===== src/rtl/light_monitor_pkg.sv =====
// Shared light encoding, fault codes and monitor state for the intersection
// controller and its safety monitor.
package light_monitor_pkg;

  localparam int LIGHT_W = 3;
  typedef logic [LIGHT_W-1:0] light_t;

  // One-hot {red,yellow,green}; any other pattern is illegal
  localparam light_t LIGHT_RED = 3'b100;
  localparam light_t LIGHT_YEL = 3'b010;
  localparam light_t LIGHT_GRN = 3'b001;

  typedef enum logic [1:0] {
    FC_NONE     = 2'b00,
    FC_CONFLICT = 2'b01,
    FC_ILLEGAL  = 2'b10,
    FC_SKIP_YEL = 2'b11
  } fault_code_e;

  typedef enum logic {
    ST_NORMAL = 1'b0,
    ST_FAULT  = 1'b1
  } mon_state_e;

  typedef struct packed {
    logic illegal;
    logic conflict;
    logic skip_yel;
  } fault_flags_t;

  function automatic logic light_legal(light_t l);
    return (l == LIGHT_RED) || (l == LIGHT_YEL) || (l == LIGHT_GRN);
  endfunction

  // Several causes in one cycle collapse to the most severe
  function automatic fault_code_e fault_prio(fault_flags_t f);
    if (f.illegal)  return FC_ILLEGAL;
    if (f.conflict) return FC_CONFLICT;
    if (f.skip_yel) return FC_SKIP_YEL;
    return FC_NONE;
  endfunction

endpackage


===== src/rtl/light_monitor_blink_gen.sv =====
// Half-period flasher: output starts on after clear and toggles every HALF
// enabled cycles.
module blink_gen #(
  parameter int HALF = 5
) (
  input  logic clk_i,
  input  logic rst_ni,
  input  logic clr_i,
  input  logic en_i,
  output logic on_o
);

  localparam int BW = (HALF > 1) ? $clog2(HALF) : 1;

  logic [BW-1:0] cnt_q, cnt_d;
  logic          on_q, on_d;

  always_comb begin
    cnt_d = cnt_q;
    on_d  = on_q;
    if (clr_i) begin
      cnt_d = '0;
      on_d  = 1'b1;
    end else if (en_i) begin
      if (cnt_q == BW'(HALF - 1)) begin
        cnt_d = '0;
        on_d  = ~on_q;
      end else begin
        cnt_d = cnt_q + 1'b1;
      end
    end
  end

  always_ff @(posedge clk_i or negedge rst_ni) begin
    if (!rst_ni) begin
      cnt_q <= '0;
      on_q  <= 1'b1;
    end else begin
      cnt_q <= cnt_d;
      on_q  <= on_d;
    end
  end

  assign on_o = on_q;

endmodule


===== src/rtl/light_monitor.sv =====
// Safety monitor between the light sequencer and the lamp drivers: passes the
// lights through, latches conflict/illegal/skipped-yellow faults and flashes red.
module light_monitor
  import light_monitor_pkg::*;
#(
  parameter int CONFLICT_CYCLES = 2,
  parameter int BLINK_HALF      = 5
) (
  input  logic       iClk,
  input  logic       iRstN,
  input  logic [2:0] main_st,
  input  logic [2:0] cross_st,
  input  logic       iFaultClr,
  output logic [2:0] oMainLamp,
  output logic [2:0] oCrossLamp,
  output logic       oFault,
  output logic [1:0] oFaultCode
);

  localparam int NUM_APP = 2;  // index 0 = main road, 1 = cross road
  localparam int CW      = $clog2(CONFLICT_CYCLES + 1);

  light_t [NUM_APP-1:0] st_in;
  light_t [NUM_APP-1:0] prev_q, lamp_q;
  logic   [NUM_APP-1:0] legal, red, go, skip;

  mon_state_e   state_q, state_d;
  fault_code_e  code_q, code_d;
  logic [CW-1:0] conf_q, conf_d;
  fault_flags_t flags;
  logic         raise, clear_req, blink_clr, blink_on;

  assign st_in = {cross_st, main_st};

  for (genvar a = 0; a < NUM_APP; a++) begin : g_app
    assign legal[a] = light_legal(st_in[a]);
    assign red[a]   = (st_in[a] == LIGHT_RED);
    assign go[a]    = legal[a] && !red[a];
    assign skip[a]  = red[a] && (prev_q[a] == LIGHT_GRN);
  end

  // Conflict fires on the cycle the run of overlapping go lights would hit the limit
  always_comb begin
    flags          = '0;
    flags.illegal  = ~&legal;
    flags.conflict = (&go) && ((int'(conf_q) + 1) >= CONFLICT_CYCLES);
    flags.skip_yel = |skip;
  end

  assign raise     = |flags;
  assign clear_req = iFaultClr && (&red);

  // Sampled lights feed both the pass-through lamps and the skipped-yellow check
  always_ff @(posedge iClk or negedge iRstN) begin
    if (!iRstN) begin
      prev_q <= {NUM_APP{LIGHT_RED}};
      lamp_q <= {NUM_APP{LIGHT_RED}};
    end else begin
      prev_q <= st_in;
      lamp_q <= st_in;
    end
  end

  always_comb begin
    conf_d = conf_q;
    if (state_q == ST_FAULT && clear_req) begin
      conf_d = '0;
    end else if (|red) begin
      conf_d = '0;
    end else if (&go) begin
      if (conf_q != CW'(CONFLICT_CYCLES)) conf_d = conf_q + 1'b1;
    end
  end

  always_comb begin
    code_d = code_q;
    if (state_q == ST_NORMAL && raise) code_d = fault_prio(flags);
    else if (state_q == ST_FAULT && clear_req) code_d = FC_NONE;
  end

  always_ff @(posedge iClk or negedge iRstN) begin
    if (!iRstN) begin
      conf_q <= '0;
      code_q <= FC_NONE;
    end else begin
      conf_q <= conf_d;
      code_q <= code_d;
    end
  end

  always_ff @(posedge iClk or negedge iRstN) begin
    if (!iRstN) state_q <= ST_NORMAL;
    else        state_q <= state_d;
  end

  always_comb begin
    state_d = state_q;
    case (state_q)
      ST_NORMAL: if (raise)     state_d = ST_FAULT;
      ST_FAULT:  if (clear_req) state_d = ST_NORMAL;
      default:                  state_d = ST_NORMAL;
    endcase
  end

  // Flasher restarts in the on phase both on entry and on exit of FAULT
  assign blink_clr = (state_q == ST_NORMAL && raise) ||
                     (state_q == ST_FAULT  && clear_req);

  blink_gen #(
    .HALF (BLINK_HALF)
  ) u_blink (
    .clk_i  (iClk),
    .rst_ni (iRstN),
    .clr_i  (blink_clr),
    .en_i   (state_q == ST_FAULT),
    .on_o   (blink_on)
  );

  always_comb begin
    oFault     = 1'b0;
    oMainLamp  = lamp_q[0];
    oCrossLamp = lamp_q[1];
    if (state_q == ST_FAULT) begin
      oFault     = 1'b1;
      oMainLamp  = {blink_on, 2'b00};
      oCrossLamp = {blink_on, 2'b00};
    end
  end

  assign oFaultCode = code_q;

endmodule

===== config.mk =====
export PLATFORM = ihp-sg13g2
export DESIGN_NAME = light_monitor
export DESIGN_NICKNAME = d
export VERILOG_FILES = /design/src/rtl/light_monitor_pkg.sv /design/src/rtl/light_monitor_blink_gen.sv /design/src/rtl/light_monitor.sv
export SDC_FILE = /design/constraint.sdc
export NUM_CORES = 1
export LEC_CHECK = 0
export ABC_AREA = 1
export BUFFER_PORTS_ARGS = -buffer_cell sg13g2_buf_2
export CAP_MARGIN = 0
export CORE_UTILIZATION = 33
export DETAILED_ROUTE_END_ITERATION = 12
export GPL_ROUTABILITY_DRIVEN = 0
export PLACE_DENSITY_LB_ADDON = 0.2
export SYNTH_ARGS = -nofsm -noshare
export SYNTH_HDL_FRONTEND = slang
export SYNTH_SLANG_ARGS = --single-unit

===== constraint.sdc =====
create_clock -name iClk -period 1.2 [get_ports iClk]
set_input_delay 0.36 -clock iClk [delete_from_list [all_inputs] [get_ports iClk]]
set_output_delay 0.36 -clock iClk [all_outputs]
set_load 0.01 [all_outputs]

### After elaboration in Yosys (flattened, before gate mapping)

Cells that the tools add are included.

| operators by class | value |
|---|---|
| $add $sub $neg | 3 |
| order comparisons | 1 |
| equality and inequality tests | 10 |
| multiplexer cells | 33 |
| bitwise operators | 2 |
| reduce and logical (&&, ||, !) cells | 29 |

Operators with widths:

| cell | number |
|---|---|
| two-way mux 2 bit | 12 |
| two-way mux 1 bit | 15 |
| two-way mux 3 bit | 5 |
| == test 3 x 1 -> 1 bit (second input constant) | 4 |
| AND reduction 2 bit | 5 |
| == test 3 bit (second input constant) | 3 |
| logical AND 1 bit | 8 |
| == test 3 x 2 -> 1 bit (second input constant) | 2 |
| nonzero test 2 bit | 3 |
| nonzero test 3 bit | 2 |
| logical OR 1 bit | 5 |
| OR reduction 2 bit | 2 |
| OR reduction 4 bit | 1 |
| adder 2 x 1 -> 3 bit (second input constant) | 1 |
| adder 3 x 1 -> 3 bit (second input constant) | 1 |
| greater-or-equal comparator 3 x 2 -> 1 bit (second input constant) | 1 |
| zero test 1 bit | 3 |
| adder 2 x 1 -> 2 bit (second input constant) | 1 |
| != test 2 bit (second input constant) | 1 |
| NOT 1 bit | 2 |
| case mux 1 bit (2 select lines) | 1 |

| word-level totals | value |
|---|---|
| register bits after elaboration | 15 |
| input port bits | 9 |
| output and inout port bits | 9 |

### Logic depth before layout (Yosys ltp)

Gate-level depths: netlist of the first run.

| depth | value |
|---|---|
| depth in word-level cells | 18 |
| gate-level depth with buffers | 10 |
| gate-level depth less buffers | 10 |

### Modules after synthesis

A second synthesis of the first run with hierarchy kept.

| second synthesis, totals | value |
|---|---|
| cell total of the unflattened synthesis | 97 |
| area, all modules | 1,424.3 sq um |

Modules (own cells, without submodules):

| module | instances | cells each | area each (sq um) |
|---|---|---|---|
| light_monitor | 1 | 71 | 1,048.7 |
| blink_gen | 1 | 26 | 375.6 |

### Worst setup path before layout of the first run

No wires, ideal clock.

| timing path | value |
|---|---|
| kind | in2reg |
| start | input main_st[0] |
| end | register u_blink.cnt_q[0] |
| library setup time | 130 ps |
| arrival time | 937 ps |
| path slack | 134 ps |
| stages | 8 |
| path through | nor2_2 nand2_2 o21ai_1 and3_1 nand2_2 inv_4 nand2_2 o21ai_1 |

| on the way | value |
|---|---|
| longest elaborated chain between the ends | 10 |

RTL lines:

| what | line | source |
|---|---|---|
| start: declaration | light_monitor.sv:11 | `input logic [2:0] main_st,` |
| == test 3 bit / == test 3 x 2 -> 1 bit (equally long branches) | light_monitor_pkg.sv:32, light_monitor.sv:37 |  |
| logical OR 1 bit (2 in series) | light_monitor_pkg.sv:32 | `return (l == LIGHT_RED) \|\| (l == LIGHT_YEL) \|\| (l == LIGHT_GRN);` |
| logical AND 1 bit | light_monitor.sv:38 | `assign go[a] = legal[a] && !red[a];` |
| AND reduction 2 bit | light_monitor.sv:46 | `flags.conflict = (&go) && ((int'(conf_q) + 1) >= CONFLICT_CYCLES);` |
| logical AND 1 bit | light_monitor.sv:46 |  |
| OR reduction 4 bit | light_monitor.sv:50 | `assign raise = \|flags;` |
| logical AND 1 bit | light_monitor.sv:106 | `assign blink_clr = (state_q == ST_NORMAL && raise) \|\|` |
| logical OR 1 bit * | light_monitor.sv:106 |  |
| two-way mux 3 bit / nonzero test 2 bit (equally long branches) | -- |  |
| end signal: assignment | light_monitor_blink_gen.sv:39 | `cnt_q <= cnt_d;` |
| end: declaration | light_monitor_blink_gen.sv:15 | `logic [BW-1:0] cnt_q, cnt_d;` |

Every way passes the cells marked *; elsewhere a longest branch is shown, timed or not.
A chain may end at the register's enable or synchronous reset.

### Worst setup path in the final report of the first run

| timing path | value |
|---|---|
| start | register state_q |
| end | output oMainLamp[2] |

| on the way | value |
|---|---|
| longest elaborated chain between the ends | 1 |

RTL lines:

| what | line | source |
|---|---|---|
| start: declaration | light_monitor.sv:27 | `mon_state_e state_q, state_d;` |
| start signal: assignment | light_monitor.sv:93 | `else state_q <= state_d;` |
| two-way mux 3 bit | light_monitor.sv:123 | `if (state_q == ST_FAULT) begin` |
| end: declaration | light_monitor.sv:14 | `output logic [2:0] oMainLamp,` |

No other way between the ends.

==> results.md, run 1 <==
- DIE WIDTH: roughly 100 µm
- Ant diodes: 0
- Vias in the first global route: 734
- Leak: 161 nW
- CTS resizes: 0
- Final WL: 2.47 mm
- Tap cells: 0
- Combinational family with the most area after synthesis: simple AND/OR/NAND/NOR gates
- Status: complete, no violations
- FF+latch count, synth: 15
- Worst Setup EP: oMainLamp[2]
- Total Power: 0.00127 W
- Req. time, crit path: 0.84 ns
- Max-fanout violation count: 0
- Initial drt markers: 26
- Period Utilization, post-route: just over 90%
- Seq/Total Area, Yosys: 51.1%
- Internal Dissipation: 0.000984 W
- Maximum VDD drop: roughly 6000 µV
- Starting Density: between 30% and 40%
- Worst r2r path cells: 10
- Clk slew on worst S/H paths: 0.05 ns
- Core ar.: 4230 µm²
- RSZ-0062 raised after global routing: no
- Post-Syn Area per Cell: around 15 µm²
- Worst Setup SP: state_q
- Clk buf depth: 2
- Initial antenna violation count: 0
- Tot GR Track Use: around 3.9%
- Drt drc: 0
- Multi-input logic area: 631 µm²
- Compound-Gate Fraction of Synth Area: 4.67%
- Crit path max fanout: 7
- Pwr Density: 742 nW/µm²
- Synth unique cells: 22
- Final setup vio count: 0
- Area delta synth->final: 18.8%
- Io pins: 18
- Post CTS Setup Buffer Count: 0
- Flop-to-flop setup slack: 0.28 ns
- Hold Path Class: in -> reg
- Die ar.: 10200 µm²
- Max-slew violations: 0
- Most common cell after layout, fill and taps aside: buf_2
- Hpwl dp: about 2 mm
- Drt wl/cell: 19.3 µm
- Min Tclk post-route: 1.10 ns
- TritonCTS clock tree: built
- Crit path arrival time: 0.74 ns
- Detailed Routing Iterations Pass 1: 4
- Max-Cap Viols: 0
- Reported net switching power: around 0.00028 W
- Slew HR: 92.4%
- FF/Latch Area: 735 µm²
- First-pass GRT wire length: roughly 4.2 mm
- GRT overflow: 0
- Via-to-Cell Ratio: 5.23
- Post-route insts no fill: 128
- Startpoint types: flip-flop
- Placed cells: 122
- Fin nets: 138
- Logic pwr share: between 10% and 20%
- Syn_nets: 105
- Post-synthesis simple-gate area fraction: 39.2%
- Reg power frac: 65.6%
- Most frequent cells in the layout: buf_2 (23), nand2_1 (18), dfrbpq_1 (15)
- Row count: 17
- Pre-CTS WS: -0.0611 ns
- Port Buf Inserts: 17
- # H-tree levels: 2
- Clk sinks: 15
- Fmax: slightly above 900 MHz
- Cell Area, Synth: 1440 µm²
- Die height: 101 µm
- Final WS setup: about 0.095 ns
- Routed Antenna Nets: 0
- Share of layout cells above drive strength 1: 31.3%
- Syn Inst Count: 96
- Clock Power Share: 15.6%
- Via count: 670
- Proportion of synthesized area in mux cells: 0%
- Clock root buffer: buf_2
- Num CTS Buffers: 5
- Clock latency on the worst-skew pair: roughly 0.19 ns
- Filler cells: 294
- XOR/XNOR Fraction of Synth Area: 0%
- Clock Skew: 0.0101 ns
- Setup crit end kind: primary output
- Reg-to-Reg Start: lamp_q[1]
- Sw frac: 22.4%
- Setup TNS: 0 ns
- Final hold viol count: 0
- Worst r2r dst: u_blink.on_o
- Type of the worst setup path: reg -> out
- Tightest Pin Transition: around 0.19 ns
- Largest net degree at the start of global routing: 9
- Hold_buf cts: 0
- Yosys warns: 1
routing by layer:
layer	part of all wire [%]	wire length, µm	GRT usage, %
Metal2	54	1330	10.3
Metal3	44	1100	5.88
Metal5	0	0	0
Metal4	1.9	48	0
area by class of cell:
type / instances / share of cell area (%)
Sequential cell: 15 / 43.0
Inverter: 9 / 3.72
Clock inverter: 1 / 0.318
Timing Repair Buffer: 27 / 13.4
Clock buffer: 5 / 2.65
Multi-Input combinational cell: 71 / 36.9
stage by stage:
step / hold WS (ns) / util, % / cell area (µm²)
after floorplan: 0.275 / - / 1440
after global placement: 0.278 / 39.2 / 1660
after detailed placement: 0.282 / 39.2 / 1660
after CTS: 0.277 / 40.4 / 1710
after global routing: 0.257 / 40.4 / 1710
final: 0.283 / 40.4 / 1710
sequential cells by signal, indices dropped and copies added, names as in the netlist:
| signal | cells |
|---|---|
| lamp_q | 6 |
| u_blink.cnt_q | 3 |
| oFaultCode | 2 |
| conf_q | 2 |
| state_q | 1 |
| u_blink.on_o | 1 |
cell families after synthesis:
family / Yosys count
AOI/OAI and AO/OA: 7
DFF: 15
and+or+nand+nor: 64
buffers and inverters: 10
how the worst min path moves through the flow:
stage,startpoint,depth (start not counted),slack (ns),end
6_report,main_st[1],1,0.28,lamp_q[1]
5_1_grt,main_st[0],1,0.26,lamp_q[0]
4_1_cts,main_st[1],1,0.28,lamp_q[1]
3_5_place_dp,oFaultCode[1],2,0.28,oFaultCode[1]
3_3_place_gp,oFaultCode[1],2,0.28,oFaultCode[1]
2_1_floorplan,u_blink.on_o,2,0.28,u_blink.on_o
power groups by stage:
| stage | registers, W | logic, W | clock network [W] |
|---|---|---|---|
| floorplan | 0.000828 | 0.000158 | 0 |
| global placement | 0.000836 | 0.000233 | 0 |
| detailed placement | 0.000840 | 0.000243 | 0 |
| CTS | 0.000830 | 0.000244 | 0.000207 |
| global route | 0.000837 | 0.000275 | 0.000230 |
| finish | 0.000831 | 0.000239 | 0.000197 |
cells in the mapped netlist:
cell       n  area, µm²
inv_4      2       21.8
nor3_1     2       18.1
and2_1     1       9.07
nor4_1     1       10.9
nand2_2    7       76.2
and3_1     1       12.7
a21oi_1    1       9.07
and2_2     1       10.9
nand2_1   18        131
o21ai_1    5       45.4
inv_2      2       14.5
dfrbpq_1  15        735
nand2b_1   1       9.07
nand3_1    9       81.6
inv_1      5       27.2
nor2b_1    7       63.5
buf_2      1       9.07
a21o_1     1       12.7
nor2_2     4       43.5
nand4_1    1       10.9
nor2_1    10       72.6
nand2b_2   1       14.5
worst max-delay path, cell delays in order (launching register included):
cell,delay [ns]
dfrbpq_1,0.22
buf_1,0.16
o21ai_1,0.09
buf_2,0.09
Power figures use the tool's default switching activity.
==> run 2, diff against run 1 <==
--- a/config.mk
+++ b/config.mk
@@ -11,6 +11,7 @@
 export CORE_UTILIZATION = 33
 export DETAILED_ROUTE_END_ITERATION = 12
 export GPL_ROUTABILITY_DRIVEN = 0
+export GPL_TIMING_DRIVEN = 0
 export PLACE_DENSITY_LB_ADDON = 0.2
 export SYNTH_ARGS = -nofsm -noshare
 export SYNTH_HDL_FRONTEND = slang
==> results.md, run 2 (same netlist as run 1, synthesis figures left out) <==
- Setup crit end kind: primary output
- Setup TNS: 0 ns
- First-pass GRT wire length: 4.11 mm
- Detailed Routing Iterations Pass 1: 4
- TritonCTS clock tree: built
- FF/Latch Area: between 700 and 800 µm²
- Fmax: between 900 and 1000 MHz
- Period Utilization, post-route: 90.8%
- Crit path max fanout: 8
- Routed Antenna Nets: 0
- Max-Cap Viols: 0
- Most frequent cells in the layout: buf_2 (22), nand2_1 (18), dfrbpq_1 (15)
- Design area: 1670 µm²
- Clk buf depth: 2
- Share of layout cells above drive strength 1: ~33%
- Hold_buf cts: 0
- Pre-CTS WS: -0.0637 ns
- Tot GR Track Use: 3.73%
- Post-route insts no fill: 121
- Final WS setup: 0.111 ns
- Clock Skew: 0.00515 ns
- Clock root buffer: buf_2
- Final core utilization: 39.6%
- Internal Dissipation: 0.000983 W
- Fin nets: 131
- Die ar.: 10200 µm²
- Sw frac: 21.3%
- Tightest Pin Transition: 0.210 ns
- GRT overflow: 0
- Drt drc: 0
- Port Buf Inserts: 17
- Tap cells: 0
- Io pins: 18
- Max reg flops: 6
- Largest registers: lamp_q (6), u_blink.cnt_q (3)
- Initial drt markers: 16
- Leak: 165 nW
- Placed cells: 116
- # H-tree levels: 2
- Vias in the first global route: 703
- Area delta synth->final: 16.3%
- Hpwl dp: 1.98 mm
- Multi-input logic area: 631 µm²
- Startpoint types: flip-flop
- Post CTS Setup Buffer Count: 0
- Max-slew violations: 0
- Drt wl/cell: 19.8 µm
- Largest register by flop count: lamp_q
- Logic pwr share: a little under a fifth
- Filler cells: 283
- Initial antenna violation count: 0
- Max-fanout violation count: 0
- Reported net switching power: between 0.0002 and 0.0003 W
- Clk slew on worst S/H paths: 0.04 ns
- Ant diodes: 0
- Hold Path Class: in -> reg
- DIE WIDTH: 101 µm
- RSZ-0062 raised after global routing: no
- Die height: 101 µm
- Slew HR: between 90% and 100%
- Clock Power Share: approximately 15%
- Pwr Density: 746 nW/µm²
- Reg power frac: about two thirds
- Placed Instance Area: 1610 µm²
- Num CTS Buffers: 5
- Clk sinks: 15
- Type of the worst setup path: reg -> out
- Crit path arrival time: around 0.73 ns
- Status: complete, no violations
- Clock latency on the worst-skew pair: 0.17 ns
- Final WL: between 2 and 2.5 mm
- Core ar.: 4230 µm²
- Via-to-Cell Ratio: 5.26
- Req. time, crit path: 0.84 ns
- Largest net degree at the start of global routing: 9
- Via count: 637
- Starting Density: 34.0%
- Min Tclk post-route: 1.09 ns
- Most common cell after layout, fill and taps aside: buf_2
- Maximum VDD drop: about 5100 µV
- Final setup vio count: 0
- Row count: 17
- Final hold viol count: 0
## run 2: changes by cell type in the layout (fill, tap and decap cells not counted)
cell	change
buf_2	-1
buf_1	-7
buf_8	+1
## run 2: layout make-up
| type | count | area share, % |
|---|---|---|
| clock buffers | 5 | 2.71 |
| clock inverters | 1 | 0.325 |
| repair buffers | 20 | 11.5 |
| multi-input cells | 71 | 37.7 |
| inverters | 9 | 3.80 |
| flip-flops and latches | 15 | 43.9 |
## run 2: final timing paths
path                          startpoint       endpoint  slack (ns)  cells after the start
setup / recovery                 state_q   oMainLamp[2]        0.11                      4
hold / removal                main_st[1]      lamp_q[1]        0.29                      1
setup reg to reg                 state_q   u_blink.on_o        0.25                      8
hold reg to reg            oFaultCode[1]  oFaultCode[1]        0.30                      2
max in group asynchronous          iRstN      lamp_q[0]        0.58                      2
min in group asynchronous          iRstN  oFaultCode[1]        0.58                      2
## run 2: metrics by stage
stage	hold slack, ns	total power [W]
final	0.290	0.00125
after global routing	0.270	0.00132
after CTS	0.281	0.00126
after detailed placement	0.284	0.00107
after global placement	0.282	0.00106
after floorplan	0.275	0.000985
## run 2: power by group through the flow
| stage | Combinational (W) | Clock (W) | Sequential [W] |
|---|---|---|---|
| after floorplan | 0.000158 | 0 | 0.000828 |
| after global placement | 0.000226 | 0 | 0.000833 |
| after detailed placement | 0.000233 | 0 | 0.000837 |
| after CTS | 0.000235 | 0.000202 | 0.000828 |
| after global routing | 0.000266 | 0.000219 | 0.000833 |
| final | 0.000232 | 0.000190 | 0.000827 |
## run 2: per-layer routing
layer	track usage (%)	wire length [µm]	vias up
Metal3	5.88	1070	6
Metal5	0	0	-
Metal2	9.55	1300	261
Metal4	0	27	0
Metal1	-	-	370
## run 2: worst max-delay path, cell delays in order, from the launching register on
cell and delay, ns:
dfrbpq_1 0.22, buf_8 0.10, nand2b_1 0.08, o21ai_1 0.05, buf_2 0.10
## run 2: what timing repair did
item | CTS | global route
hold endpoints to repair | 0 | 0
cloned | 0 | 0
resized for setup | 1 | 2
endpoints found under the setup margin | 2 | 2
==> run 3, diff against run 2 <==
--- a/config.mk
+++ b/config.mk
@@ -9,6 +9,7 @@
 export BUFFER_PORTS_ARGS = -buffer_cell sg13g2_buf_2
 export CAP_MARGIN = 0
 export CORE_UTILIZATION = 33
+export CTS_BUF_LIST = sg13g2_buf_16
 export DETAILED_ROUTE_END_ITERATION = 12
 export GPL_ROUTABILITY_DRIVEN = 0
 export GPL_TIMING_DRIVEN = 0
==> results.md, run 3 (same netlist as run 1, synthesis figures left out) <==
- Leak: 156 nW
- Final setup vio count: 0
- Final core utilization: between 40% and 50%
- Max-Cap Viols: 0
- Pwr Density: 961 nW/µm²
- Row count: 17
- Via-to-Cell Ratio: 5.30
- Initial antenna violation count: 0
- Clk slew on worst S/H paths: 0.02 ns
- Detailed Routing Iterations Pass 1: 4
- Crit path arrival time: between 1 and 1.5 ns
- Max reg flops: 6
- Slew HR: about nine tenths
- Clock root buffer: buf_16
- Setup TNS: 0 ns
- Hold slack: 0.289 ns
- Largest net degree at the start of global routing: 9
- Type of the worst setup path: in -> reg
- Worst Setup EP: oFaultCode[0]
- Reg-to-Reg Start: state_q
- Worst r2r path cells: 6
- Req. time, crit path: 1.21 ns
- Slowest stage delay, CP: 0.14 ns
- Min Tclk post-route: approximately 1.1 ns
- Area delta synth->final: 34.6%
- Die ar.: 10200 µm²
- Hpwl dp: 1.98 mm
- Via count: approximately 670
- Most frequent cells in the layout: buf_2 (15), dfrbpq_1 (15), nand2_1 (14)
- CP max stage cell: nand4_1
- Maximum VDD drop: 14500 µV
- Max-fanout violation count: 0
- Startpoint types: input port
- Flop-to-flop setup slack: 0.21 ns
- Max-slew violations: 0
- Largest register by flop count: lamp_q
- Fmax: 880 MHz
- Hold_buf cts: 0
- Worst r2r dst: oFaultCode[0]
- Final WL: 2.49 mm
- Hold Path Cell Cnt: 2
- Drt wl/cell: 19.8 µm
- GRT overflow: 0
- Status: complete, no violations
- Num CTS Buffers: 5
- # H-tree levels: 2
- Final hold viol count: 0
- Worst path cell trace: buf_2 > nor2_2 > nand2_2 > inv_2 > nand4_1 > nor2b_2 > and2_2 > a21o_1
- Worst Setup SP: main_st[1]
- Routed Antenna Nets: 0
- Share of layout cells above drive strength 1: 36.5%
- Setup crit end kind: flip-flop
- Initial drt markers: 21
- Period Utilization, post-route: ~95%
- Drt drc: 0
- Largest registers: lamp_q (6), u_blink.cnt_q (3)
- Tightest Pin Transition: 0.212 ns
- Clk sinks: 15
- Die height: about 100 µm
- DIE WIDTH: between 100 and 150 µm
- Core ar.: 4230 µm²
- CP top delay family: simple AND/OR/NAND/NOR gates
- Io pins: 18
- TritonCTS clock tree: built
- Starting Density: 34.0%
- Port Buf Inserts: 17
- Clock latency on the worst-skew pair: 0.13 ns
- Vias in the first global route: 698
- Fin nets: 136
- First-pass GRT wire length: between 4 and 5 mm
- Ant diodes: 0
- Tot GR Track Use: 3.78%
- Crit path max fanout: 4
- Clk buf depth: 2
- Worst path buffer plus inverter count: 2
- Clock Skew: between 0.001 and 0.0015 ns
- Crit path depth: 8
- Hold Path Class: reg -> reg
- Tap cells: 0
## run 3: power breakdown
part           internal (W)  total [W]  switching (W)
sequential         0.000790   0.000831      0.0000409
clock              0.000607   0.000787       0.000180
combinational      0.000122   0.000243       0.000121
## run 3: area by class of cell
cell class	count	area (µm²)
buffer	1	9.07
clock buffer	5	227
clock inverter	1	5.44
fill	263	2290
inverter	9	63.5
multi-input combinational	71	650
sequential	15	735
timing repair buffer	24	247
## run 3: tightest hold or removal path: cells and delay by family (launching register included)
| family | cells | cell delay [ns] |
|---|---|---|
| flops | 1 | 0.17 |
| simple gates | 2 | 0.08 |
## run 3: through the flow
step / total power (W) / setup WS, ns / cells / cell area [µm²]
after detailed placement: 0.00107 / -0.0637 / 116 / 1610
final: 0.00186 / 0.0639 / 126 / 1940
after floorplan: 0.000985 / 0.134 / 96 / 1440
after global routing: 0.00194 / -0.0432 / 126 / 1940
after CTS: 0.00187 / 0.000162 / 122 / 1850
after global placement: 0.00106 / -0.0552 / 113 / 1590
## run 3: worst min-delay path by stage
stage                              from  slack [ns]       endpoint
after global routing      oFaultCode[1]        0.31  oFaultCode[1]
after floorplan            u_blink.on_o        0.28   u_blink.on_o
after detailed placement  oFaultCode[1]        0.28  oFaultCode[1]
after global placement    oFaultCode[1]        0.28  oFaultCode[1]
after CTS                 oFaultCode[1]        0.30  oFaultCode[1]
final                     oFaultCode[1]        0.29  oFaultCode[1]
## run 3: what timing repair did
item	4_1_cts	5_1_grt
gates resized for setup	0	11
setup buffers	0	4
setup endpoints to repair	0	7
## run 3: metal layers
layer	wire length [µm]	global-route usage (%)	up-vias
Metal2	1380	9.97	283
Metal1	-	-	381
Metal3	1090	5.74	4
Metal4	14	0	0
Metal5	0	0	-
